--- src/rtl/bcd_disp_pkg.sv ---
// Shared constants and helpers for the BCD scan counter: segment patterns,
// polarity handling and a width helper for the prescaler/scan counters.
package bcd_disp_pkg;

  // Segment patterns {a,b,c,d,e,f,g}, active-low form (0 = lit).
  localparam logic [6:0] SEG_0     = 7'b0000001;
  localparam logic [6:0] SEG_1     = 7'b1001111;
  localparam logic [6:0] SEG_2     = 7'b0010010;
  localparam logic [6:0] SEG_3     = 7'b0000110;
  localparam logic [6:0] SEG_4     = 7'b1001100;
  localparam logic [6:0] SEG_5     = 7'b0100100;
  localparam logic [6:0] SEG_6     = 7'b0100000;
  localparam logic [6:0] SEG_7     = 7'b0001111;
  localparam logic [6:0] SEG_8     = 7'b0000000;
  localparam logic [6:0] SEG_9     = 7'b0000100;
  localparam logic [6:0] SEG_BLANK = 7'b1111111;

  // Bits needed to hold 0..value-1 (never less than one).
  function automatic int clog2(input int value);
    int w;
    w = 1;
    while ((1 << w) < value) w++;
    return w;
  endfunction

  // Pattern for a digit, blanked on request or for non-BCD codes.
  function automatic logic [6:0] seg_pattern(input logic [3:0] digit,
                                             input logic       blank,
                                             input bit         active_low);
    logic [6:0] pat;
    case (digit)
      4'd0:    pat = SEG_0;
      4'd1:    pat = SEG_1;
      4'd2:    pat = SEG_2;
      4'd3:    pat = SEG_3;
      4'd4:    pat = SEG_4;
      4'd5:    pat = SEG_5;
      4'd6:    pat = SEG_6;
      4'd7:    pat = SEG_7;
      4'd8:    pat = SEG_8;
      4'd9:    pat = SEG_9;
      default: pat = SEG_BLANK;
    endcase
    if (blank) pat = SEG_BLANK;
    return active_low ? pat : ~pat;
  endfunction

endpackage

--- src/rtl/bcd_digit_cell.sv ---
// One BCD digit with load, ripple increment/decrement and carry chain.
// carry_out means "this digit and every lower one sit at the terminal value".
module bcd_digit_cell (
  input  logic       clk,
  input  logic       rst,
  input  logic       load,
  input  logic [3:0] load_digit,
  input  logic       step,
  input  logic       up_dn,
  input  logic       carry_in,
  output logic [3:0] digit,
  output logic       carry_out
);

  logic [3:0] digit_next;

  always_comb begin
    digit_next = digit;
    if (load) begin
      digit_next = (load_digit > 4'd9) ? 4'd0 : load_digit;
    end else if (step && carry_in) begin
      if (up_dn) digit_next = (digit == 4'd9) ? 4'd0 : digit + 4'd1;
      else       digit_next = (digit == 4'd0) ? 4'd9 : digit - 4'd1;
    end
  end

  always_ff @(posedge clk or negedge rst) begin
    if (!rst) digit <= 4'd0;
    else      digit <= digit_next;
  end

  assign carry_out = carry_in && (up_dn ? (digit == 4'd9) : (digit == 4'd0));

endmodule

--- src/rtl/bcd_scan_counter.sv ---
// N-digit BCD up/down counter with tick prescaler, parallel load, wrap pulse,
// leading-zero blanking and a registered multiplexed 7-segment drive.
module bcd_scan_counter
  import bcd_disp_pkg::*;
#(
  parameter int FREQ_CLK       = 50000000,
  parameter int N_DIGITS       = 4,
  parameter int COUNT_HZ       = 4,
  parameter int SLOT_HZ        = 1000,
  parameter int SEG_ACTIVE_LOW = 1,
  parameter int SEL_ACTIVE_LOW = 1
) (
  input  logic                  clk,
  input  logic                  rst,
  input  logic                  enable,
  input  logic                  up_dn,
  input  logic                  load,
  input  logic [4*N_DIGITS-1:0] load_val,
  input  logic                  blank_lz,
  output logic [4*N_DIGITS-1:0] count_bcd,
  output logic                  wrap,
  output logic [6:0]            seg_out,
  output logic [N_DIGITS-1:0]   digit_sel
);

  localparam int TP = FREQ_CLK / COUNT_HZ;
  localparam int SP = FREQ_CLK / SLOT_HZ;
  localparam int PW = clog2(TP);
  localparam int SW = clog2(SP);
  localparam int IW = clog2(N_DIGITS);
  localparam logic [PW-1:0] TP_LAST  = PW'(TP - 1);
  localparam logic [SW-1:0] SP_LAST  = SW'(SP - 1);
  localparam logic [IW-1:0] IDX_LAST = IW'(N_DIGITS - 1);
  localparam logic [6:0]    SEG_OFF  = seg_pattern(4'd0, 1'b1, SEG_ACTIVE_LOW != 0);
  localparam logic [N_DIGITS-1:0] SEL_OFF = (SEL_ACTIVE_LOW != 0) ? '1 : '0;

  generate
    if (TP < 2 || SP < 2 || N_DIGITS < 2 || N_DIGITS > 8) begin : g_bad_params
      $error("bcd_scan_counter: need TP>=2, SP>=2 and 2<=N_DIGITS<=8");
    end
  endgenerate

  logic [PW-1:0] presc;
  logic          tick;
  logic          step;

  always_ff @(posedge clk or negedge rst) begin
    if (!rst)      presc <= '0;
    else if (tick) presc <= '0;
    else           presc <= presc + PW'(1);
  end

  assign tick = (presc == TP_LAST);
  assign step = tick && enable;

  logic [3:0] digit [N_DIGITS];

  // Carries pass through per-stage wires so the chain is not one self-feeding vector.
  generate
    for (genvar gi = 0; gi < N_DIGITS; gi++) begin : g_digit
      logic cin;
      logic cout;
      if (gi == 0) begin : g_lsd
        assign cin = 1'b1;
      end else begin : g_chain
        assign cin = g_digit[gi-1].cout;
      end
      bcd_digit_cell u_cell (
        .clk        (clk),
        .rst        (rst),
        .load       (load),
        .load_digit (load_val[4*gi +: 4]),
        .step       (step),
        .up_dn      (up_dn),
        .carry_in   (cin),
        .digit      (digit[gi]),
        .carry_out  (cout)
      );
      assign count_bcd[4*gi +: 4] = digit[gi];
    end
  endgenerate

  always_ff @(posedge clk or negedge rst) begin
    if (!rst) wrap <= 1'b0;
    else      wrap <= !load && step && g_digit[N_DIGITS-1].cout;
  end

  logic [SW-1:0] slot_cnt;
  logic [IW-1:0] slot_idx;

  always_ff @(posedge clk or negedge rst) begin
    if (!rst) begin
      slot_cnt <= '0;
      slot_idx <= '0;
    end else if (slot_cnt == SP_LAST) begin
      slot_cnt <= '0;
      slot_idx <= (slot_idx == IDX_LAST) ? '0 : slot_idx + IW'(1);
    end else begin
      slot_cnt <= slot_cnt + SW'(1);
    end
  end

  // lz[i]: digit i and every higher digit are zero.
  logic [N_DIGITS-1:0] lz;
  logic                run;

  always_comb begin
    lz  = '0;
    run = 1'b1;
    for (int i = N_DIGITS - 1; i >= 0; i--) begin
      run   = run && (digit[i] == 4'd0);
      lz[i] = run;
    end
  end

  logic [N_DIGITS-1:0] sel_onehot;
  logic [3:0]          cur_digit;
  logic                cur_blank;
  logic [6:0]          seg_next;
  logic [N_DIGITS-1:0] sel_next;

  always_comb begin
    sel_onehot = '0;
    cur_digit  = 4'd0;
    cur_blank  = 1'b0;
    for (int i = 0; i < N_DIGITS; i++) begin
      if (slot_idx == IW'(i)) begin
        sel_onehot[i] = 1'b1;
        cur_digit     = digit[i];
        cur_blank     = (i != 0) && lz[i];
      end
    end
    sel_next = (SEL_ACTIVE_LOW != 0) ? ~sel_onehot : sel_onehot;
    seg_next = seg_pattern(cur_digit, blank_lz && cur_blank, SEG_ACTIVE_LOW != 0);
  end

  always_ff @(posedge clk or negedge rst) begin
    if (!rst) begin
      seg_out   <= SEG_OFF;
      digit_sel <= SEL_OFF;
    end else begin
      seg_out   <= seg_next;
      digit_sel <= sel_next;
    end
  end

endmodule

--- config.mk ---
export PLATFORM = asap7
export DESIGN_NAME = bcd_scan_counter
export DESIGN_NICKNAME = d
export VERILOG_FILES = /design/src/rtl/bcd_disp_pkg.sv /design/src/rtl/bcd_digit_cell.sv /design/src/rtl/bcd_scan_counter.sv
export SDC_FILE = /design/constraint.sdc
export NUM_CORES = 1
export LEC_CHECK = 0
export ABC_AREA = 1
export ABC_CLOCK_PERIOD_IN_PS = 280
export BUFFER_PORTS_ARGS = -buffer_cell BUFx2_ASAP7_75t_R
export CAP_MARGIN = 20
export CORE_MARGIN = 1
export CORE_UTILIZATION = 35
export CORNER = BC
export DETAILED_ROUTE_END_ITERATION = 6
export PLACE_DENSITY = 0.6
export SLEW_MARGIN = 20
export SYNTH_ARGS = -nofsm -noshare
export SYNTH_HDL_FRONTEND = slang
export SYNTH_SLANG_ARGS = --single-unit
--- constraint.sdc ---
# times in ps, capacitances in fF
create_clock -name clk -period 280 [get_ports clk]
set_input_delay 70 -clock clk [delete_from_list [all_inputs] [get_ports clk]]
set_output_delay 70 -clock clk [all_outputs]
set_load 10 [all_outputs]
==> flow_summary.html, run 1 <==
<table>
<tr><th>Metric</th><th>Value</th></tr>
<tr><th colspan="2">Clock tree</th></tr>
<tr><td>Post_cts resized</td><td>0</td></tr>
<tr><td>Root buffer cell</td><td>BUFx4_ASAP7_75t_R</td></tr>
<tr><td>Clock tree from TritonCTS</td><td>built</td></tr>
<tr><td># H-tree levels</td><td>3</td></tr>
<tr><td>Later-pin clock latency in the skew report</td><td>48 ps</td></tr>
<tr><td>CTS Sinks</td><td>70</td></tr>
<tr><td>Maximum buffer depth of the clock tree</td><td>2</td></tr>
<tr><td>Total CTS buffers</td><td>9</td></tr>
<tr><td>CTS hold repair buffers</td><td>0</td></tr>
<tr><td>Register clock-pin slew on the reported worst setup and hold paths</td><td>18 ps</td></tr>
<tr><td>Buffer count from post-CTS setup fixing</td><td>0</td></tr>
<tr><th colspan="2">Yosys</th></tr>
<tr><td>Synth Cell Area</td><td>70.1 um^2</td></tr>
<tr><td>Share of the synthesized area in compound gates (AO/OA/AOI/OAI)</td><td>16.9%</td></tr>
<tr><td>Simple-gate share of the synthesized area</td><td>31.2%</td></tr>
<tr><td>Top-area cell type share of the netlist area</td><td>37.9%</td></tr>
<tr><td>Dominant cells by area after synthesis</td><td>DFFASRHQNx1_ASAP7_75t_R 38%, NOR2x1_ASAP7_75t_R 8.0%, NAND2x1_ASAP7_75t_R 7.9%</td></tr>
<tr><td>Share of synthesized flip-flops with an asynchronous set or reset</td><td>100%</td></tr>
<tr><td>Area share of fa/ha/maj cells after synthesis</td><td>0%</td></tr>
<tr><td>Dominant combinational cell family by area after synthesis</td><td>simple AND/OR/NAND/NOR gates</td></tr>
<tr><td>Number of instances in the synthesized netlist</td><td>533</td></tr>
<tr><td>Yosys warning total</td><td>1</td></tr>
<tr><td>Yosys cell types</td><td>39</td></tr>
<tr><td>Avg Inst Size Synth</td><td>0.131 um^2</td></tr>
<tr><td>Post-synthesis share of cell area spent on xor and xnor gates</td><td>6.41%</td></tr>
<tr><td>Cell taking the most area after synthesis</td><td>DFFASRHQNx1_ASAP7_75t_R</td></tr>
<tr><td>Register bit count reported by yosys</td><td>70</td></tr>
<tr><td>Seq/Total Area, Yosys</td><td>37.9%</td></tr>
<tr><td>Most used DFF post-synth</td><td>DFFASRHQNx1_ASAP7_75t_R</td></tr>
<tr><th colspan="2">Timing</th></tr>
<tr><td>Total count of hold-check failures in the final report</td><td>0</td></tr>
<tr><td>Final Skew</td><td>2.76 ps</td></tr>
<tr><td>Post-route setup slack</td><td>41.3 ps</td></tr>
<tr><td>Measured slew at the worst slew-check pin</td><td>99.5 ps</td></tr>
<tr><td>Final critical-path required period</td><td>239 ps</td></tr>
<tr><td>Max transition margin</td><td>68.9%</td></tr>
<tr><td>Final hold slack</td><td>23.3 ps</td></tr>
<tr><td>Setup_tns</td><td>0 ps</td></tr>
<tr><td>Maximum frequency from static timing analysis</td><td>4.19 GHz</td></tr>
<tr><td>Setup repair after global routing missed its margin</td><td>false</td></tr>
<tr><td>Finish-stage setup viols</td><td>0</td></tr>
<tr><td>Crit share post-route</td><td>85.2%</td></tr>
<tr><td>Final count of pins violating max slew</td><td>0</td></tr>
<tr><th colspan="2">Route</th></tr>
<tr><td>Routed length on M3</td><td>650 um</td></tr>
<tr><td>Total via count after detailed routing</td><td>4804</td></tr>
<tr><td>Via density per instance</td><td>6.27</td></tr>
<tr><td>Average wire length per cell after detail routing</td><td>1.70 um</td></tr>
<tr><td>Final ANT Viol Nets</td><td>0</td></tr>
<tr><td>Max layer used</td><td>M5</td></tr>
<tr><td>Post-route M2 wirelength</td><td>507 um</td></tr>
<tr><td># DRC</td><td>0</td></tr>
<tr><td>Routed length on M4</td><td>100 um</td></tr>
<tr><td>Number of DRC violations after detailed-routing iteration 0</td><td>89</td></tr>
<tr><td>Sum of routed wire length over all layers</td><td>1.30 mm</td></tr>
<tr><td>First drt pass iteration count</td><td>3</td></tr>
<tr><th colspan="2">Min path</th></tr>
<tr><td>Worst Hold Class</td><td>primary input to async pin</td></tr>
<tr><th colspan="2">Run</th></tr>
<tr><td>MaxCap Viol Count</td><td>0</td></tr>
<tr><th colspan="2">Worst setup path</th></tr>
<tr><td>Startpoint class of the critical path</td><td>flop</td></tr>
<tr><td>Max stage delay cell, worst path</td><td>DFFASRHQNx1_ASAP7_75t_R</td></tr>
<tr><td>Maximum fanout encountered on the critical timing path</td><td>5</td></tr>
<tr><td>Maximum cell stage delay along the critical path</td><td>60 ps</td></tr>
<tr><td>Crit path required time</td><td>210 ps</td></tr>
<tr><td>WP data arrival</td><td>169 ps</td></tr>
<tr><td>Worst setup path category</td><td>flop to primary output</td></tr>
<tr><td>Worst path cell trace</td><td>INVx1, BUFx2</td></tr>
<tr><td>Flop2flop setup slack</td><td>50 ps</td></tr>
<tr><td>Type of destination of the critical path</td><td>primary output</td></tr>
<tr><td>Number of cells traversed by the worst register-to-register path</td><td>8</td></tr>
<tr><th colspan="2">Floorplanning</th></tr>
<tr><td>I/O pin cnt</td><td>50</td></tr>
<tr><td>Die area</td><td>261 um^2</td></tr>
<tr><td>Width of the die</td><td>16.1 um</td></tr>
<tr><td>Placeable core region</td><td>198 um^2</td></tr>
<tr><td>Number of rows created at floorplan</td><td>52</td></tr>
<tr><td>Starting utilization of the core area</td><td>35.4%</td></tr>
<tr><td>Die Height</td><td>16.1 um</td></tr>
<tr><th colspan="2">Finish</th></tr>
<tr><td>Post-route non-filler standard cell count</td><td>766</td></tr>
<tr><td>Most common cell after layout, fill and taps aside</td><td>INVx1_ASAP7_75t_R</td></tr>
<tr><td>Final #Nets</td><td>679</td></tr>
<tr><td>Summed area of non-filler cells in the final layout</td><td>80.9 um^2</td></tr>
<tr><td>Area Growth Syn to Fin</td><td>15.5%</td></tr>
<tr><td>Highest-count cells in the layout ignoring fill and taps</td><td>80 x INVx1_ASAP7_75t_R, 70 x DFFASRHQNx1_ASAP7_75t_R, 70 x TIEHIx1_ASAP7_75t_R</td></tr>
<tr><td>Ant diodes</td><td>0</td></tr>
<tr><td>Fraction of layout instances using a drive strength above 1</td><td>26.4%</td></tr>
<tr><th colspan="2">Placement</th></tr>
<tr><td>Count of input and output buffers</td><td>49</td></tr>
<tr><td>Total placed cells including tap cells</td><td>750</td></tr>
<tr><td>Post-Place Worst Slack</td><td>50.0 ps</td></tr>
<tr><td>Instance area at placement</td><td>79.1 um^2</td></tr>
<tr><td>HPWL after detailed placement</td><td>1.05 mm</td></tr>
<tr><td>Final weighted congestion in routability-driven placement</td><td>0.549</td></tr>
<tr><th colspan="2">GRT</th></tr>
<tr><td>Overall global routing resource usage</td><td>6.40%</td></tr>
<tr><td>Total overflow reported by the global router</td><td>0</td></tr>
<tr><td>Number of global-route vias before repair</td><td>4626</td></tr>
<tr><td>Wire length of the first global-routing pass</td><td>2.18 mm</td></tr>
<tr><td>Largest net degree at the start of global routing</td><td>38</td></tr>
<tr><th colspan="2">Power</th></tr>
<tr><td>Power per cell area</td><td>11900 nW/um^2</td></tr>
<tr><td>Worst ir drop on vdd</td><td>0.00377 V</td></tr>
<tr><td>Leakage</td><td>39.4 nW</td></tr>
<tr><th colspan="2">Run status</th></tr>
<tr><td>Status</td><td>complete, no violations</td></tr>
</table>
==> layer usage <==
layer / global-route usage, % / vias up
M3: 13.0 / 201
M1: - / 1876
M4: 2.25 / 34
M5: 1.89 / 0
M6: 0 / 0
M2: 14.1 / 2693
M7: 0 / -
==> area by class of cell <==
type	count	area, um^2
Clock buffer	12	1.46
Tap cell	104	3.03
Fill cell	1013	117
Timing Repair Buffer	53	3.92
Tie cell	70	3.06
Clock inverter	4	0.335
Sequential cell	70	26.5
Inverter	95	4.43
Multi-Input combinational cell	358	38.1
==> where the power goes <==
group | leakage [nW] | switching, mW | total (mW) | internal (mW)
Clock | 1.43 | 0.142 | 0.279 | 0.137
Sequential | 7.60 | 0.0297 | 0.318 | 0.288
Combinational | 30.4 | 0.243 | 0.364 | 0.121
==> metrics by stage <==
| step | power (mW) | util, % |
|---|---|---|
| 6_report | 0.961 | 40.9 |
| 5_1_grt | 0.996 | 40.9 |
| 4_1_cts | 0.969 | 40.9 |
| 3_5_place_dp | 0.690 | 40.0 |
| 3_3_place_gp | 0.688 | 40.0 |
| 2_1_floorplan | 0.623 | - |
==> synth_stat cells (all sizes together), types with 4 or more instances <==
cell type  count
AOI21         20
NOR3           6
AO21          39
NOR2          73
INV           95
OR4            8
XOR2          28
OA21          15
AND3          23
BUF            9
NAND3          6
OA22           4
AND4           7
DFFASRHQN     70
NAND2         71
OAI21         20
AND2          21
==> flip-flops by register name (all words and copies together) (netlist names) <==
signal,flops
slot_idx,2
g_digit.u_cell.digit,16
presc,24
seg_out,7
digit_sel,4
wrap,1
slot_cnt,16
==> worst paths after layout <==
check                                                 from       endpoint
worst min-delay path                                   rst     seg_out[0]
min in group clk                               slot_cnt[0]    slot_cnt[0]
worst min register to register                 slot_cnt[0]    slot_cnt[0]
max in group asynchronous                              rst   digit_sel[2]
worst max register to register                 slot_idx[0]     seg_out[2]
worst max-delay path            g_digit[3].u_cell.digit[3]  count_bcd[15]
==> logic make-up (layout without fill, tap and decap cells) <==
logic type / Yosys count / count (layout)
XOR/XNOR: 28 / 28
other: 1 / 70
buffers and inverters: 104 / 164
flip-flops: 70 / 70
AND/OR/NAND/NOR: 221 / 221
AO/OA/AOI/OAI: 109 / 109
==> critical path: cells and delay by family, from the launching register on <==
kind | cells | cell delay [ps]
buffers and inverters | 2 | 60
DFF | 1 | 60
Power figures use the tool's default switching activity.
==> run 2, diff against run 1 <==
- ABC_CLOCK_PERIOD_IN_PS: 280 -> 275
- clock period: 280 -> 275 ps (I/O delays scaled with it)
==> flow_summary.html, run 2 (synthesized netlist as in run 1, its figures left out) <==
<table>
<tr><th>Metric</th><th>Value</th></tr>
<tr><th colspan="2">Timing</th></tr>
<tr><td>Final count of pins violating max slew</td><td>0 (unchanged)</td></tr>
<tr><td>Setup_tns</td><td>0 ps (unchanged)</td></tr>
<tr><td>Setup repair after global routing missed its margin</td><td>false</td></tr>
<tr><td>Total count of hold-check failures in the final report</td><td>0 (unchanged)</td></tr>
<tr><td>Final Skew</td><td>2.88 ps (+0.117 ps)</td></tr>
<tr><td>Maximum frequency from static timing analysis</td><td>4.21 GHz</td></tr>
<tr><td>Max transition margin</td><td>74.8% (+5.9 points)</td></tr>
<tr><td>Final critical-path required period</td><td>238 ps</td></tr>
<tr><td>Final hold slack</td><td>25.1 ps (+1.79 ps)</td></tr>
<tr><td>Crit share post-route</td><td>86.4%</td></tr>
<tr><td>Finish-stage setup viols</td><td>0 (unchanged)</td></tr>
<tr><td>Measured slew at the worst slew-check pin</td><td>80.7 ps (-18.8 ps)</td></tr>
<tr><th colspan="2">GRT</th></tr>
<tr><td>Overall global routing resource usage</td><td>6.34% (-0.058 points)</td></tr>
<tr><td>Total overflow reported by the global router</td><td>0 (unchanged)</td></tr>
<tr><td>Largest net degree at the start of global routing</td><td>31 (-18%)</td></tr>
<tr><td>Number of global-route vias before repair</td><td>4627 (+0.022%)</td></tr>
<tr><td>Wire length of the first global-routing pass</td><td>2.16 mm (-0.83%)</td></tr>
<tr><th colspan="2">Finish</th></tr>
<tr><td>Final #Nets</td><td>679 (unchanged)</td></tr>
<tr><td>Area Growth Syn to Fin</td><td>15.5% (about the same)</td></tr>
<tr><td>Fraction of layout instances using a drive strength above 1</td><td>26.4% (unchanged)</td></tr>
<tr><td>Ant diodes</td><td>0 (unchanged)</td></tr>
<tr><td>Number of flip-flops under the largest register name</td><td>24 (unchanged)</td></tr>
<tr><td>Summed area of non-filler cells in the final layout</td><td>81.0 um^2 (about the same)</td></tr>
<tr><td>Highest-count cells in the layout ignoring fill and taps</td><td>80 x INVx1_ASAP7_75t_R, 70 x DFFASRHQNx1_ASAP7_75t_R, 70 x TIEHIx1_ASAP7_75t_R</td></tr>
<tr><td>Most common cell after layout, fill and taps aside</td><td>INVx1_ASAP7_75t_R</td></tr>
<tr><td>Registers with the most flip-flops</td><td>presc (24), g_digit.u_cell.digit (16), slot_cnt (16)</td></tr>
<tr><td>Most flop-heavy register</td><td>presc</td></tr>
<tr><td>Post-route non-filler standard cell count</td><td>766 (unchanged)</td></tr>
<tr><td>Number of fill cells in the layout</td><td>1008 (-0.49%)</td></tr>
<tr><th colspan="2">Worst setup path</th></tr>
<tr><td>Crit path required time</td><td>206 ps (-4 ps)</td></tr>
<tr><td>Launch point of the worst reg-to-reg path</td><td>slot_idx[0]</td></tr>
<tr><td>FF-to-FF End</td><td>seg_out[2]</td></tr>
<tr><td>Startpoint class of the critical path</td><td>flop</td></tr>
<tr><td>Critical Path Sink</td><td>count_bcd[15]</td></tr>
<tr><td>Number of cells traversed by the worst register-to-register path</td><td>8 (unchanged)</td></tr>
<tr><td>Type of destination of the critical path</td><td>primary output</td></tr>
<tr><td>Flop2flop setup slack</td><td>44 ps (-5 ps)</td></tr>
<tr><td>Maximum fanout encountered on the critical timing path</td><td>5 (unchanged)</td></tr>
<tr><td>WP data arrival</td><td>169 ps (about the same)</td></tr>
<tr><td>Worst setup path category</td><td>flop to primary output</td></tr>
<tr><td>Critical Path Start</td><td>g_digit[3].u_cell.digit[3]</td></tr>
<tr><th colspan="2">Placement</th></tr>
<tr><td>Total placed cells including tap cells</td><td>750 (unchanged)</td></tr>
<tr><td>Instance area at placement</td><td>79.1 um^2 (unchanged)</td></tr>
<tr><td>HPWL after detailed placement</td><td>1.05 mm (about the same)</td></tr>
<tr><td>Final weighted congestion in routability-driven placement</td><td>0.558 (+1.7%)</td></tr>
<tr><td>Count of input and output buffers</td><td>49 (unchanged)</td></tr>
<tr><th colspan="2">Clock tree</th></tr>
<tr><td>Register clock-pin slew on the reported worst setup and hold paths</td><td>19 ps (about the same)</td></tr>
<tr><td>Maximum buffer depth of the clock tree</td><td>2 (unchanged)</td></tr>
<tr><td>CTS Sinks</td><td>70 (unchanged)</td></tr>
<tr><td>Post_cts resized</td><td>0 (unchanged)</td></tr>
<tr><td>Clock tree from TritonCTS</td><td>built</td></tr>
<tr><td>CTS hold repair buffers</td><td>0 (unchanged)</td></tr>
<tr><td>Root buffer cell</td><td>BUFx4_ASAP7_75t_R</td></tr>
<tr><td># H-tree levels</td><td>3 (unchanged)</td></tr>
<tr><td>Total CTS buffers</td><td>9 (unchanged)</td></tr>
<tr><td>Buffer count from post-CTS setup fixing</td><td>0 (unchanged)</td></tr>
<tr><td>Later-pin clock latency in the skew report</td><td>48 ps (about the same)</td></tr>
<tr><th colspan="2">Run status</th></tr>
<tr><td>Status</td><td>complete, no violations</td></tr>
<tr><th colspan="2">Route</th></tr>
<tr><td>Via density per instance</td><td>6.23 (-0.67%)</td></tr>
<tr><td>Total via count after detailed routing</td><td>4772 (-0.67%)</td></tr>
<tr><td>First drt pass iteration count</td><td>4 (+1)</td></tr>
<tr><td>Final ANT Viol Nets</td><td>0 (unchanged)</td></tr>
<tr><td>Sum of routed wire length over all layers</td><td>1.31 mm (+0.15%)</td></tr>
<tr><td>Average wire length per cell after detail routing</td><td>1.70 um (+0.15%)</td></tr>
<tr><td># DRC</td><td>0 (unchanged)</td></tr>
<tr><td>Number of DRC violations after detailed-routing iteration 0</td><td>85 (-4.5%)</td></tr>
<tr><th colspan="2">Floorplanning</th></tr>
<tr><td>Die Height</td><td>16.1 um (unchanged)</td></tr>
<tr><td>Number of rows created at floorplan</td><td>52 (unchanged)</td></tr>
<tr><td>Placeable core region</td><td>198 um^2 (unchanged)</td></tr>
<tr><td>Starting utilization of the core area</td><td>35.4% (unchanged)</td></tr>
<tr><td>I/O pin cnt</td><td>50 (unchanged)</td></tr>
<tr><td>Width of the die</td><td>16.1 um (unchanged)</td></tr>
<tr><td>Die area</td><td>261 um^2 (unchanged)</td></tr>
<tr><th colspan="2">Min path</th></tr>
<tr><td>Worst Hold Class</td><td>primary input to async pin</td></tr>
<tr><th colspan="2">Power</th></tr>
<tr><td>Power per cell area</td><td>12100 nW/um^2 (+2.2%)</td></tr>
<tr><td>Final total power</td><td>983 uW (+2.3%)</td></tr>
<tr><td>Worst ir drop on vdd</td><td>0.00374 V (-0.75%)</td></tr>
<tr><td>Leakage</td><td>39.5 nW (about the same)</td></tr>
<tr><th colspan="2">Run</th></tr>
<tr><td>MaxCap Viol Count</td><td>0 (unchanged)</td></tr>
</table>
run 2: changes by cell type in the layout (fill, tap and decap cells not counted):
cell / before / now
BUFx8_ASAP7_75t_R: 0 / 2
BUFx12_ASAP7_75t_R: 2 / 1
INVx3_ASAP7_75t_R: 2 / 3
BUFx2_ASAP7_75t_R: 50 / 49
INVx5_ASAP7_75t_R: 1 / 2
INVx4_ASAP7_75t_R: 3 / 1
run 2: per-stage QoR:
stage               utilization (%)  setup slack [ps]
detailed placement             40.0              48.7
global route                   40.9              32.0
global placement               40.0              51.1
floorplan                         -              53.2
finish                         40.9              37.4
CTS                            40.9              35.8
run 2: worst min-delay path by stage:
stage | cells past startpoint | endpoint | from
2_1_floorplan | 0 | slot_cnt[0] | slot_cnt[0]
3_3_place_gp | 0 | slot_cnt[0] | slot_cnt[0]
3_5_place_dp | 0 | slot_cnt[0] | slot_cnt[0]
4_1_cts | 1 | slot_idx[0] | rst
5_1_grt | 1 | slot_idx[1] | rst
6_report | 1 | slot_idx[1] | rst
run 2: layout make-up:
class                      instances  area (um^2)  area share, %
clock inverter                     4        0.335          0.414
clock buffer                      12         1.50           1.85
inverter                          95         4.43           5.47
multi-input combinational        358         38.1           47.1
sequential                        70         26.5           32.8
tap                              104         3.03           3.75
tie                               70         3.06           3.78
timing repair buffer              53         3.92           4.84
run 2: routing by layer:
metal / routed length (um) / vias up / global-route usage (%)
M1: - / 1876 / -
M2: 510 / 2654 / 13.7
M3: 655 / 203 / 13.0
M4: 96 / 39 / 2.04
M5: 44 / 0 / 2.13
M6: 0 / 0 / 0
M7: 0 / - / 0
run 2: report_power, final:
group / switching (mW) / internal, mW
sequential: 0.0303 / 0.293
combinational: 0.247 / 0.123
clock: 0.146 / 0.144
total: 0.423 / 0.560
run 2: worst max-delay path, cell delays in order, from the launching register on:
cell and delay (ps):
DFFASRHQNx1_ASAP7_75t_R 60, INVx1_ASAP7_75t_R 28, BUFx2_ASAP7_75t_R 32
